==> src/rtl/micro_seq.sv <==
// micro_seq: microprogram sequencer. Owns the micro-PC, fetches words from a
// one-cycle synchronous microcode ROM, issues them to the decoder, resolves
// two-word conditional branches against the ALU flags and stops on a halt word.
module micro_seq #(
    parameter int AW = 6
) (
    input  logic          clk,
    input  logic          rst,
    input  logic          start,
    input  logic          stall,
    output logic [AW-1:0] rom_addr,
    input  logic [8:0]    rom_data,
    input  logic          flag_z,
    input  logic          flag_c,
    input  logic          flag_n,
    output logic [8:0]    ms_m,
    output logic          ms_valid,
    output logic          busy,
    output logic          done
);

    typedef enum logic [2:0] {
        IDLE,
        FETCH,
        ISSUE,
        TARGET,
        TLOAD
    } state_t;

    localparam logic [AW-1:0] ONE = AW'(1);
    localparam logic [AW-1:0] TWO = AW'(2);

    state_t        state_q;
    state_t        state_d;
    logic [AW-1:0] upc_q;
    logic [AW-1:0] upc_d;
    logic [AW-1:0] addr_d;
    logic [8:0]    ms_m_d;
    logic          valid_d;
    logic          done_d;
    logic          taken;
    logic [2:0]    opcode;
    logic [2:0]    cond;

    assign opcode = rom_data[8:6];
    assign cond   = rom_data[2:0];
    assign busy   = (state_q != IDLE);

    // Evaluate the branch condition in field B against the live ALU flags
    always_comb begin
        taken = 1'b0;
        case (cond)
            3'b001:  taken = 1'b1;
            3'b010:  taken = flag_z;
            3'b011:  taken = ~flag_z;
            3'b100:  taken = flag_c;
            3'b101:  taken = ~flag_c;
            3'b110:  taken = flag_n;
            default: taken = 1'b0;
        endcase
    end

    // Next-state, next-PC and next-output logic; outputs idle to NOP by default
    always_comb begin
        state_d = state_q;
        upc_d   = upc_q;
        addr_d  = rom_addr;
        ms_m_d  = 9'h000;
        valid_d = 1'b0;
        done_d  = 1'b0;
        case (state_q)
            IDLE: begin
                if (start) begin
                    upc_d   = '0;
                    addr_d  = '0;
                    state_d = FETCH;
                end
            end
            FETCH: begin
                state_d = ISSUE;
            end
            ISSUE: begin
                if (!stall) begin
                    if (opcode != 3'b111) begin
                        ms_m_d  = rom_data;
                        valid_d = 1'b1;
                        upc_d   = upc_q + ONE;
                        addr_d  = upc_q + ONE;
                        state_d = FETCH;
                    end else if (cond == 3'b111) begin
                        done_d  = 1'b1;
                        state_d = IDLE;
                    end else if (taken) begin
                        ms_m_d  = rom_data;
                        valid_d = 1'b1;
                        addr_d  = upc_q + ONE;
                        state_d = TARGET;
                    end else begin
                        ms_m_d  = rom_data;
                        valid_d = 1'b1;
                        upc_d   = upc_q + TWO;
                        addr_d  = upc_q + TWO;
                        state_d = FETCH;
                    end
                end
            end
            TARGET: begin
                state_d = TLOAD;
            end
            TLOAD: begin
                upc_d   = rom_data[AW-1:0];
                addr_d  = rom_data[AW-1:0];
                state_d = FETCH;
            end
            default: begin
                state_d = IDLE;
            end
        endcase
    end

    // State, micro-PC and registered outputs; reset overrides everything
    always_ff @(posedge clk) begin
        if (rst) begin
            state_q  <= IDLE;
            upc_q    <= '0;
            rom_addr <= '0;
            ms_m     <= 9'h000;
            ms_valid <= 1'b0;
            done     <= 1'b0;
        end else begin
            state_q  <= state_d;
            upc_q    <= upc_d;
            rom_addr <= addr_d;
            ms_m     <= ms_m_d;
            ms_valid <= valid_d;
            done     <= done_d;
        end
    end

endmodule

==> config.mk <==
export PLATFORM = asap7
export DESIGN_NAME = micro_seq
export DESIGN_NICKNAME = d
export VERILOG_FILES = /design/src/rtl/micro_seq.sv
export SDC_FILE = /design/constraint.sdc
export NUM_CORES = 1
export LEC_CHECK = 0
export BUFFER_PORTS_ARGS = -buffer_cell BUFx2_ASAP7_75t_R
export CAP_MARGIN = 30
export CORE_ASPECT_RATIO = 0.75
export CORE_MARGIN = 0.75
export CORE_UTILIZATION = 51
export CORNER = WC
export CTS_BUF_LIST = BUFx4_ASAP7_75t_R BUFx8_ASAP7_75t_R
export CTS_CLUSTER_SIZE = 10
export DETAILED_ROUTE_END_ITERATION = 6
export PLACE_DENSITY = 0.78
export SYNTH_ARGS = -nofsm -noshare
export SYNTH_HDL_FRONTEND = slang
export SYNTH_SLANG_ARGS = --single-unit
==> constraint.sdc <==
# times in ps, capacitances in fF
create_clock -name clk -period 440 [get_ports clk]
set_input_delay 88 -clock clk [delete_from_list [all_inputs] [get_ports clk]]
set_output_delay 88 -clock clk [all_outputs]
set_load 2 [all_outputs]
==> results of run 1 <==
layer usage:
metal | GRT usage [%] | part of all wire [%] | vias up
M2 | 19.5 | 40 | 920
M6 | 0 | 0 | 0
M3 | 14.6 | 43 | 115
M4 | 3.05 | 13 | 19
M1 | - | - | 743
M5 | 2.05 | 3.2 | 0
M7 | 0 | 0 | -
cells in the mapped netlist:
cell type | count | area share, %
AND2x2_ASAP7_75t_R | 18 | 6.5
AND3x1_ASAP7_75t_R | 9 | 3.2
AND3x2_ASAP7_75t_R | 1 | 0.42
AND4x1_ASAP7_75t_R | 2 | 0.84
AND5x1_ASAP7_75t_R | 3 | 1.4
AO21x1_ASAP7_75t_R | 26 | 9.4
AO21x2_ASAP7_75t_R | 3 | 1.3
AO221x1_ASAP7_75t_R | 1 | 0.60
AO32x1_ASAP7_75t_R | 2 | 0.96
AOI211x1_ASAP7_75t_R | 1 | 0.72
AOI21x1_ASAP7_75t_R | 4 | 1.9
AOI221x1_ASAP7_75t_R | 1 | 0.84
BUFx2_ASAP7_75t_R | 5 | 1.5
BUFx3_ASAP7_75t_R | 8 | 2.9
BUFx6f_ASAP7_75t_R | 5 | 3.0
DFFHQNx1_ASAP7_75t_R | 26 | 31
INVx1_ASAP7_75t_R | 28 | 5.1
INVx2_ASAP7_75t_R | 2 | 0.48
NAND2x1_ASAP7_75t_R | 14 | 5.1
NAND2x2_ASAP7_75t_R | 2 | 1.2
NAND3x1_ASAP7_75t_R | 1 | 0.66
NOR2x1_ASAP7_75t_R | 4 | 1.4
NOR3x1_ASAP7_75t_R | 1 | 0.66
OA211x2_ASAP7_75t_R | 6 | 2.9
OA21x2_ASAP7_75t_R | 1 | 0.42
OA22x2_ASAP7_75t_R | 2 | 1.2
OA31x2_ASAP7_75t_R | 1 | 0.90
OAI21x1_ASAP7_75t_R | 9 | 4.3
OR2x2_ASAP7_75t_R | 3 | 1.1
OR3x1_ASAP7_75t_R | 10 | 3.6
OR3x2_ASAP7_75t_R | 1 | 0.42
OR4x1_ASAP7_75t_R | 1 | 0.42
XNOR2x1_ASAP7_75t_R | 1 | 0.72
XNOR2x2_ASAP7_75t_R | 2 | 1.3
XOR2x2_ASAP7_75t_R | 2 | 1.3
path summary, 6_finish.rpt:
kind	startpoint	to	depth (start not counted)
worst max-delay path	state_q[1]	busy	3
worst min-delay path	rom_data[4]	ms_m[4]	2
worst max register to register	state_q[2]	upc_q[3]	6
worst min register to register	rom_addr[4]	rom_addr[4]	2
power by group:
| group | switching, uW | internal, uW | leakage (uW) |
|---|---|---|---|
| logic | 23.2 | 23.2 | 0.255 |
| registers | 4.74 | 61.4 | 0.0689 |
| clock network | 17.4 | 10.5 | 0.00601 |
| total | 45.3 | 95.1 | 0.330 |
cells in the final DEF (no fill, tap or decap):
cell type,netlist,final
AO21x1_ASAP7_75t_R,26,26
OR3x2_ASAP7_75t_R,1,1
OA31x2_ASAP7_75t_R,1,1
AND5x1_ASAP7_75t_R,3,3
OA211x2_ASAP7_75t_R,6,6
NAND2x1_ASAP7_75t_R,14,14
INVx3_ASAP7_75t_R,0,1
AO32x1_ASAP7_75t_R,2,2
OA21x2_ASAP7_75t_R,1,1
XOR2x2_ASAP7_75t_R,2,2
NOR2x1_ASAP7_75t_R,4,4
AO21x2_ASAP7_75t_R,3,3
AND3x2_ASAP7_75t_R,1,1
AO221x1_ASAP7_75t_R,1,1
XNOR2x2_ASAP7_75t_R,2,2
AOI21x1_ASAP7_75t_R,4,4
AOI221x1_ASAP7_75t_R,1,1
XNOR2x1_ASAP7_75t_R,1,1
NAND3x1_ASAP7_75t_R,1,1
OR4x1_ASAP7_75t_R,1,1
INVx1_ASAP7_75t_R,28,28
OAI21x1_ASAP7_75t_R,9,9
BUFx2_ASAP7_75t_R,5,45
NOR3x1_ASAP7_75t_R,1,1
BUFx4_ASAP7_75t_R,0,3
OR3x1_ASAP7_75t_R,10,10
AND4x1_ASAP7_75t_R,2,2
AOI211x1_ASAP7_75t_R,1,1
AND3x1_ASAP7_75t_R,9,9
INVx2_ASAP7_75t_R,2,2
DFFHQNx1_ASAP7_75t_R,26,26
AND2x2_ASAP7_75t_R,18,18
OA22x2_ASAP7_75t_R,2,2
OR2x2_ASAP7_75t_R,3,3
NAND2x2_ASAP7_75t_R,2,2
sequential cells by signal, indices dropped and copies added (netlist names):
name	count
done	1
ms_valid	1
ms_m	9
upc_q	6
rom_addr	6
state_q	3
cell families (layout without fill, tap and decap cells):
group / count (synthesis) / count (layout) / synth area share (%)
and+or+nand+nor: 70 / 70 / 27.0
AOI/OAI and AO/OA: 57 / 57 / 25.4
buffers and inverters: 48 / 79 / 12.9
DFF: 26 / 26 / 31.3
xor gates and xnor gates: 5 / 5 / 3.37
per-stage QoR:
stage	total power, uW	setup WS (ps)	hold WS (ps)	cells
6_report	141	25.1	34.1	279
5_1_grt	146	11.6	32.7	279
4_1_cts	141	25.5	35.6	279
3_5_place_dp	115	11.3	114	275
3_3_place_gp	115	17.6	114	275
2_1_floorplan	110	21.8	99.0	206
final cells by class:
type / count / area (sq um)
clock buffer: 3 / 0.306
clock inverter: 1 / 0.0729
fill: 268 / 17.7
inverter: 30 / 1.34
multi-input combinational: 132 / 13.5
sequential: 26 / 7.58
tap: 42 / 1.22
timing repair buffer: 45 / 3.28
critical path, stage by stage, from the launching register on:
cell and delay (ps):
DFFHQNx1_ASAP7_75t_R 126, INVx2_ASAP7_75t_R 42, OR2x2_ASAP7_75t_R 45, BUFx2_ASAP7_75t_R 34
==> out/qor.yml, run 1 <==
outcome:
  run_status: "finished, final reports clean"
timing:
  setup_viol: 0
  timing.fmax_mhz: 2410
  final_period_minus_worst_setup_slack_ps: 415
  totalNegativeSetupSlack_ps: 0
  fin_crit_sh_pct: 94.3
  grt_setup_unrepaired: "no"
  hold_violations: 0
  slew_violations: 0
  clock_skew_ps: 4.04
  timing_worst_slew_pin_value_ps: 116
  max_slew_margin_pct: 63.9
placed_design:
  placed_area_sq_um: 27.0
  detailed_place_hpwl_um: 342
  gp_routability_congestion: 0.521
  buffer_ports.inserted: 33
flow_run:
  number_of_maximum_capacitance_violations: 0
global_route:
  overflow: 0
  first_global_vias: 1702
  globalRouteTotalUtil_pct: 7.98
  grt_start_max_net_pins: 16
  grt_pass1_wl_um: 737
floorplan:
  initial_core_util_pct: 53.9
  fp-row-count: 21
  placeableCoreArea_sq_um: 45.0
  floorplan.io_pins: 34
  die-height_um: 7.47
  die_width_um: 9.46
  dieArea_sq_um: 70.7
drt:
  m3_length_um: 187
  detailroute.wirelength.m4_um: 57
  sum_of_routed_wire_length_over_all_layers_um: 434
  route.layer.m2.wl_um: 174
  route.vias.total: 1797
  drt_first_iter_violations: 56
  vias_per_cell: 6.44
  wl_per_cell_um: 1.56
  ant_nets: 0
  drc: 0
  dr.pass1.iters: 2
layout:
  diodes: 0
  finalInstanceArea_sq_um: 27.3
  final_core_utilization_pct: 60.7
  syn_to_final_growth_pct: 12.7
  post_route_cells_drive_above_1_share_pct: 39.2
  layout.nets: 254
clock_network:
  cts_setup_buffers: 0
  cts.repair.resized: 0
  cts.clk_slew.worst_paths_ps: 45
  clk_latency_ps: 78
  cts_inserted_buffers: 3
  max-clock-path-buffers: 2
  ctsRootBufferMaster: "BUFx4_ASAP7_75t_R"
  clock_tree_from_tritoncts: "done"
  cts-hold-fix-buffers: 0
  number_of_levels_in_the_clock_h_tree: 1
  numClockSinks: 26
logic_synthesis:
  synthesis.area_sq_um: 24.2
  postSynthNetCount: 222
  flip_flop_and_latch_count_after_synthesis: 26
  netlist-cell-type-count: 35
  syn-mean-instance-area_sq_um: 0.118
  ys_seq_area_share_pct: 31.3
  syn_inst: 206
  synth.yosys.warnings: 1
worst_setup_path:
  worstSetupStartpointType: "register"
  regToRegSetupSlack_ps: 34
  crit_path_max_fanout: 8
  cp.required_ps: 352
  worst_ep_arrival_time_ps: 327
  critPathKind: "reg -> out"
  worst_setup_path_end_kind: "output port"
power_and_ir_drop:
  max-vdd-ir-drop_uv: 1800
  powerDensity_nw_per_um2: 5150
  cellLeakagePower_uw: 0.330
min_path:
  hold_class: "in -> reg"
Note: power is estimated with default switching activity, not from simulation.
==> run 2: changes to the inputs <==
- GPL_TIMING_DRIVEN: unset -> 0
==> run 2 against run 1 <==
  * Critical path depth rose by 5
  * Setup slack got worse by 13 ps
  * Non-clock buffer count rose by 7
  * Design area rose by 3.7%
  * Routed wire length rose by 0.46%
  * Global-route usage barely moved
  * Core utilization rose by 2.2 points
  * Via count rose by 2.8%
==> out/qor.yml, run 2 (same netlist as run 1, synthesis figures left out) <==
timing:
  timing.fmax_mhz: 2340  # was 2410 MHz
  hold_violations: 0  # unchanged
  worst_hold_slack_ps: 35.4  # was 34.1 ps
  setup_viol: 0  # unchanged
  grt_setup_unrepaired: "no"  # unchanged
  fin_crit_sh_pct: 97.3  # was 94.3%
  timing_worst_slew_pin_value_ps: 109  # was 116 ps
  max_slew_margin_pct: 66.0  # was 63.9%
  final_period_minus_worst_setup_slack_ps: 428  # was 415 ps
  clock_skew_ps: 5.17  # was 4.04 ps
  totalNegativeSetupSlack_ps: 0  # unchanged
  slew_violations: 0  # unchanged
min_path:
  hold_class: "in -> reg"  # unchanged
drt:
  m3_length_um: 198  # was 187 um
  drt_first_iter_violations: 59  # was 56
  detailroute.wirelength.m4_um: 49  # was 57 um
  wl_per_cell_um: 1.52  # was 1.56 um
  route.vias.total: 1847  # was 1,797
  dr.pass1.iters: 4  # was 2
  vias_per_cell: 6.46  # was 6.44
  sum_of_routed_wire_length_over_all_layers_um: 436  # was 434 um
  maxUsedRoutingLayer: "M5"  # unchanged
  drc: 0  # unchanged
  route.layer.m2.wl_um: 176  # was 174 um
  ant_nets: 0  # unchanged
layout:
  diodes: 0  # unchanged
  layout.nets: 261  # was 254
  layout.cells.most_common_list: "39 x BUFx2_ASAP7_75t_R, 27 x INVx1_ASAP7_75t_R, 26 x AO21x1_ASAP7_75t_R, 26 x DFFHQNx1_ASAP7_75t_R, 18 x AND2x2_ASAP7_75t_R"  # was 45 x BUFx2_ASAP7_75t_R, 28 x INVx1_ASAP7_75t_R, 26 x AO21x1_ASAP7_75t_R, 26 x DFFHQNx1_ASAP7_75t_R, 18 x AND2x2_ASAP7_75t_R
  largest_register_ffs: 9  # unchanged
  layout_top_registers: "ms_m x9, rom_addr x6, upc_q x6"  # unchanged
  largest-register: "ms_m"  # unchanged
  post_route_cells_drive_above_1_share_pct: 41.4  # was 39.2%
  most_common_library_cell_in_the_layout_ignoring_fill_and_taps: "BUFx2_ASAP7_75t_R"  # unchanged
  finalInstanceArea_sq_um: 28.3  # was 27.3 sq um
  syn_to_final_growth_pct: 16.9  # was 12.7%
worst_setup_path:
  critPathKind: "reg -> reg"  # was reg -> out
  crit_path_max_delay_cell_type: "DFFHQNx1_ASAP7_75t_R"  # unchanged
  cpLargestDelayFamily: "compound AO/OA/AOI/OAI gates"  # was flip-flops
  crit_path_max_fanout: 10  # was 8
  worst_ep_arrival_time_ps: 491  # was 327 ps
  critical_path.cell_chain: "NAND2x2, OR2x2, BUFx6f, OA22x2, BUFx6f, AO32x1, OA22x2, NAND2x2"  # was INVx2, OR2x2, BUFx2
  worst_setup_path_end_kind: "register"  # was output port
  worstSetupStartpointType: "register"  # unchanged
  crit_path_max_incr_delay_ps: 114  # was 126 ps
  regToRegSetupSlack_ps: 12  # was 34 ps
  buffering_stage_count_on_the_worst_path_with_inverters_included: 2  # unchanged
  cp.required_ps: 503  # was 352 ps
floorplan:
  initial_core_util_pct: 53.9  # unchanged
  placeableCoreArea_sq_um: 45.0  # unchanged
  die-height_um: 7.47  # unchanged
  fp-row-count: 21  # unchanged
  floorplan.io_pins: 34  # unchanged
  die_width_um: 9.46  # unchanged
  dieArea_sq_um: 70.7  # unchanged
clock_network:
  ctsRootBufferMaster: "BUFx4_ASAP7_75t_R"  # unchanged
  clk_latency_ps: 79  # was 78 ps
  max-clock-path-buffers: 2  # unchanged
  number_of_levels_in_the_clock_h_tree: 1  # unchanged
  clock_tree_from_tritoncts: "done"  # unchanged
  numClockSinks: 26  # unchanged
  cts_inserted_buffers: 3  # unchanged
  cts.clk_slew.worst_paths_ps: 44  # was 45 ps
placed_design:
  detailed_place_hpwl_um: 339  # was 342 um
  placed_area_sq_um: 27.8  # was 27.0 sq um
  buffer_ports.inserted: 32  # was 33
  gp_routability_congestion: 0.526  # was 0.521
power_and_ir_drop:
  max-vdd-ir-drop_uv: 2020  # was 1800 uV
  post-layout-total-power_uw: 145  # was 141 uW
  powerDensity_nw_per_um2: 5120  # was 5150 nW/um^2
  cellLeakagePower_uw: 0.357  # was 0.330 uW
global_route:
  grt_pass1_wl_um: 738  # was 737 um
  grt_start_max_net_pins: 16  # unchanged
  overflow: 0  # unchanged
  first_global_vias: 1715  # was 1,702
  globalRouteTotalUtil_pct: 8.00  # was 7.98%
outcome:
  run_status: "finished, final reports clean"  # unchanged
flow_run:
  number_of_maximum_capacitance_violations: 0  # unchanged
-- run 2: worst paths after layout --
check                   start           to  depth (start not counted)
setup / recovery   state_q[2]  rom_addr[5]                          8
hold / removal    rom_data[3]      ms_m[3]                          2
setup reg to reg   state_q[2]  rom_addr[5]                          8
hold reg to reg   rom_addr[3]  rom_addr[3]                          2
-- run 2: timing repair --
| item | 4_1_cts | 5_1_grt |
|---|---|---|
| gates resized for setup | 0 | 1 |
| setup buffers | 0 | 2 |
| endpoints found under the setup margin | 0 | 7 |
| hold buffers | 0 | 0 |
-- run 2: report_power, final --
| group | internal [uW] | total [uW] | switching, uW |
|---|---|---|---|
| clock | 10.5 | 27.6 | 17.1 |
| combinational | 27.1 | 52.1 | 24.7 |
| sequential | 61.4 | 65.4 | 3.97 |
| total | 99.0 | 145 | 45.8 |
-- run 2: layer usage --
metal | vias to the layer above | track usage, %
M7 | - | 0
M6 | 0 | 0
M5 | 0 | 1.87
M4 | 23 | 2.87
M3 | 115 | 15.2
M2 | 953 | 19.1
M1 | 756 | -
-- run 2: cell type report --
class	count	area, sq um
Inverter	30	1.36
Tap cell	42	1.22
Clock buffer	3	0.306
Timing Repair Buffer	34	2.48
Clock inverter	1	0.0729
Fill cell	265	16.7
Multi-Input combinational cell	132	13.5
Sequential cell	26	7.58
Buffer	18	1.79
-- run 2: through the flow --
step	utilization [%]	std cells	worst slack [ps]
6_report	63.0	286	12.0
5_1_grt	63.0	286	0.0258
4_1_cts	62.6	284	2.13
3_5_place_dp	61.8	280	1.78
3_3_place_gp	61.8	280	1.31
2_1_floorplan	-	206	21.8
-- run 2: worst reg2reg max path: cells and delay by family, from the launching register on --
kind            cells  stage delay, ps
compound gates      3             142
buf+inv             2              72
flops               1             114
simple gates        3              85
==> run 3: changes to the inputs <==
- PLACE_DENSITY: 0.78 -> 0.81
- clock period: 440 -> 385 ps (I/O delays scaled with it)
==> run 3 against run 2 <==
  * The run now ends with negative setup slack unresolved
  * Total power up 18%
  * First-iteration DRC count down 54%
  * Routed wire length up 5.3%
  * Clock-buffer cell count unchanged
  * Via count up 4.1%
  * Largest cell class unchanged
==> out/qor.yml, run 3 (same netlist as run 1, synthesis figures left out) <==
worst_setup_path:
  crit_path_max_delay_cell_type: "DFFHQNx1_ASAP7_75t_R"  # unchanged
  worst_ep_arrival_time_ps: 456  # was 491 ps
  cp.required_ps: 449  # was 503 ps
  critical_path.cell_chain: "NAND2x2, OR2x6, OA22x2, BUFx6f, AO32x1, OA22x2, NAND2x2"  # was NAND2x2, OR2x2, BUFx6f, OA22x2, BUFx6f, AO32x1, OA22x2, NAND2x2
  crit_path_max_incr_delay_ps: 116  # was 114 ps
  crit_path_max_fanout: 5  # was 10
  buffering_stage_count_on_the_worst_path_with_inverters_included: 1  # was 2
  critPathKind: "reg -> reg"  # unchanged
  cpLargestDelayFamily: "compound AO/OA/AOI/OAI gates"  # unchanged
  worst_setup_path_end_kind: "register"  # unchanged
  worstSetupStartpointType: "register"  # unchanged
layout:
  area_taken_by_multi_input_logic_gates_sq_um: 14.0  # was 13.5 sq um
  layout.nets: 271  # was 261
  area.sequential_sq_um: 7.58  # unchanged
  diodes: 0  # unchanged
  post_route_cells_drive_above_1_share_pct: 45.3  # was 41.4%
  most_common_library_cell_in_the_layout_ignoring_fill_and_taps: "BUFx2_ASAP7_75t_R"  # unchanged
  finalInstanceArea_sq_um: 29.7  # was 28.3 sq um
  n_fill_cell: 248  # was 265
  fin_cells: 296  # was 286
  layout.cells.most_common_list: "50 x BUFx2_ASAP7_75t_R, 27 x INVx1_ASAP7_75t_R, 26 x AO21x1_ASAP7_75t_R, 26 x DFFHQNx1_ASAP7_75t_R, 17 x AND2x2_ASAP7_75t_R"  # was 39 x BUFx2_ASAP7_75t_R, 27 x INVx1_ASAP7_75t_R, 26 x AO21x1_ASAP7_75t_R, 26 x DFFHQNx1_ASAP7_75t_R, 18 x AND2x2_ASAP7_75t_R
  largest_register_ffs: 9  # unchanged
  largest-register: "ms_m"  # unchanged
  layout_top_registers: "ms_m x9, rom_addr x6, upc_q x6"  # unchanged
  syn_to_final_growth_pct: 22.3  # was 16.9%
global_route:
  first_global_vias: 1775  # was 1,715
  grt_pass1_wl_um: 766  # was 738 um
  overflow: 0  # unchanged
  globalRouteTotalUtil_pct: 8.32  # was 8.00%
  grt_start_max_net_pins: 16  # unchanged
clock_network:
  numClockSinks: 26  # unchanged
  clk_latency_ps: 79  # about the same
  cts_inserted_buffers: 3  # unchanged
  ctsRootBufferMaster: "BUFx4_ASAP7_75t_R"  # unchanged
  cts.clk_slew.worst_paths_ps: 43  # was 44 ps
  number_of_levels_in_the_clock_h_tree: 1  # unchanged
  clock_tree_from_tritoncts: "done"  # unchanged
  max-clock-path-buffers: 2  # unchanged
drt:
  ant_nets: 0  # unchanged
  route.vias.total: 1923  # was 1,847
  drt_first_iter_violations: 27  # was 59
  drc: 0  # unchanged
  wl_per_cell_um: 1.55  # was 1.52 um
  vias_per_cell: 6.50  # was 6.46
  dr.pass1.iters: 4  # unchanged
  sum_of_routed_wire_length_over_all_layers_um: 459  # was 436 um
timing:
  grt_setup_unrepaired: "yes"  # was no
  fin_crit_sh_pct: 102  # was 97.3%
  timing.final.ws_setup_ps: -7.07  # was 12.0 ps
  clock_skew_ps: 4.51  # was 5.17 ps
  timing_worst_slew_pin_value_ps: 92.4  # was 109 ps
  totalNegativeSetupSlack_ps: -14.2  # was 0 ps
  setup_viol: 4  # was 0
  timing.fmax_mhz: 2550  # was 2340 MHz
  final_period_minus_worst_setup_slack_ps: 392  # was 428 ps
  max_slew_margin_pct: 71.1  # was 66.0%
  hold_violations: 0  # unchanged
  slew_violations: 0  # unchanged
placed_design:
  gp_routability_congestion: 0.521  # was 0.526
  placed_area_sq_um: 27.8  # unchanged
  dp_worst_setup_slack_ps: -52.2  # was 1.78 ps
  buffer_ports.inserted: 32  # unchanged
  detailed_place_hpwl_um: 335  # was 339 um
  dp_cells: 280  # unchanged
floorplan:
  placeableCoreArea_sq_um: 45.0  # unchanged
  floorplan.io_pins: 34  # unchanged
  fp-row-count: 21  # unchanged
  die_width_um: 9.46  # unchanged
  die-height_um: 7.47  # unchanged
  dieArea_sq_um: 70.7  # unchanged
  initial_core_util_pct: 53.9  # unchanged
outcome:
  violations: "negative setup slack"
  run_status: "complete, but fails checks"  # was finished, final reports clean
power_and_ir_drop:
  max-vdd-ir-drop_uv: 2540  # was 2020 uV
  powerDensity_nw_per_um2: 5780  # was 5120 nW/um^2
  cellLeakagePower_uw: 0.379  # was 0.357 uW
  post-layout-total-power_uw: 171  # was 145 uW
min_path:
  hold_class: "in -> reg"  # unchanged
flow_run:
  number_of_maximum_capacitance_violations: 0  # unchanged
==> run 3: cell types whose count changed in the layout (fill, tap and decap cells not counted), moves of 2 or more <==
cell                 change
NAND2x2_ASAP7_75t_R      +2
BUFx6f_ASAP7_75t_R       +2
BUFx2_ASAP7_75t_R       +11
BUFx3_ASAP7_75t_R        -3
INVx2_ASAP7_75t_R        -2
NAND2x1_ASAP7_75t_R      -2
INVx3_ASAP7_75t_R        +2
==> run 3: final cells by class <==
class	instances	area share, %
Clock inverter	1	0.246
Clock buffer	3	1.03
Timing Repair Buffer	53	14.0
Inverter	30	4.67
Multi-Input combinational cell	132	47.1
Sequential cell	26	25.6
Tap cell	42	4.13
Buffer	9	3.24
==> run 3: per-layer routing <==
layer	vias up	track usage (%)	wire length, um
M5	0	1.63	11
M6	0	0	0
M3	122	15.8	210
M4	21	3.17	54
M2	1004	20.1	183
M7	-	0	0
M1	776	-	-
==> run 3: timing repair <==
item | 4_1_cts | 5_1_grt
cloned | 0 | 1
endpoints found under the setup margin | 13 | 22
hold buffers | 0 | 0
pin swaps | 13 | 8
gates resized for setup | 11 | 4
setup buffers | 18 | 3
hold endpoints to repair | 0 | 0
==> run 3: power breakdown <==
part	switching (uW)	total (uW)	internal, uW
logic	30.8	65.3	34.2
registers	4.15	74.4	70.2
clock network	19.8	31.7	12.0
==> run 3: worst paths after layout <==
check	startpoint	endpoint	slack, ps	depth (start not counted)
max reg2reg	state_q[2]	rom_addr[5]	-7	7
min	rom_data[2]	ms_m[2]	23	2
min reg2reg	rom_addr[4]	rom_addr[4]	113	2
max	state_q[2]	rom_addr[5]	-7	7
==> run 3: worst reg2reg max path, delay by kind of cell, from the launching register on <==
family | cells | stage delay, ps
AND/OR/NAND/NOR | 3 | 88
flip-flops | 1 | 116
buffers and inverters | 1 | 36
AO/OA/AOI/OAI | 3 | 137
==> run 3: per-stage QoR <==
stage               hold WS (ps)  util, %
finish                      23.5     65.9
global route                20.8     65.9
CTS                         23.6     65.3
detailed placement           115     61.8
global placement             113     61.8
floorplan                   88.0        -
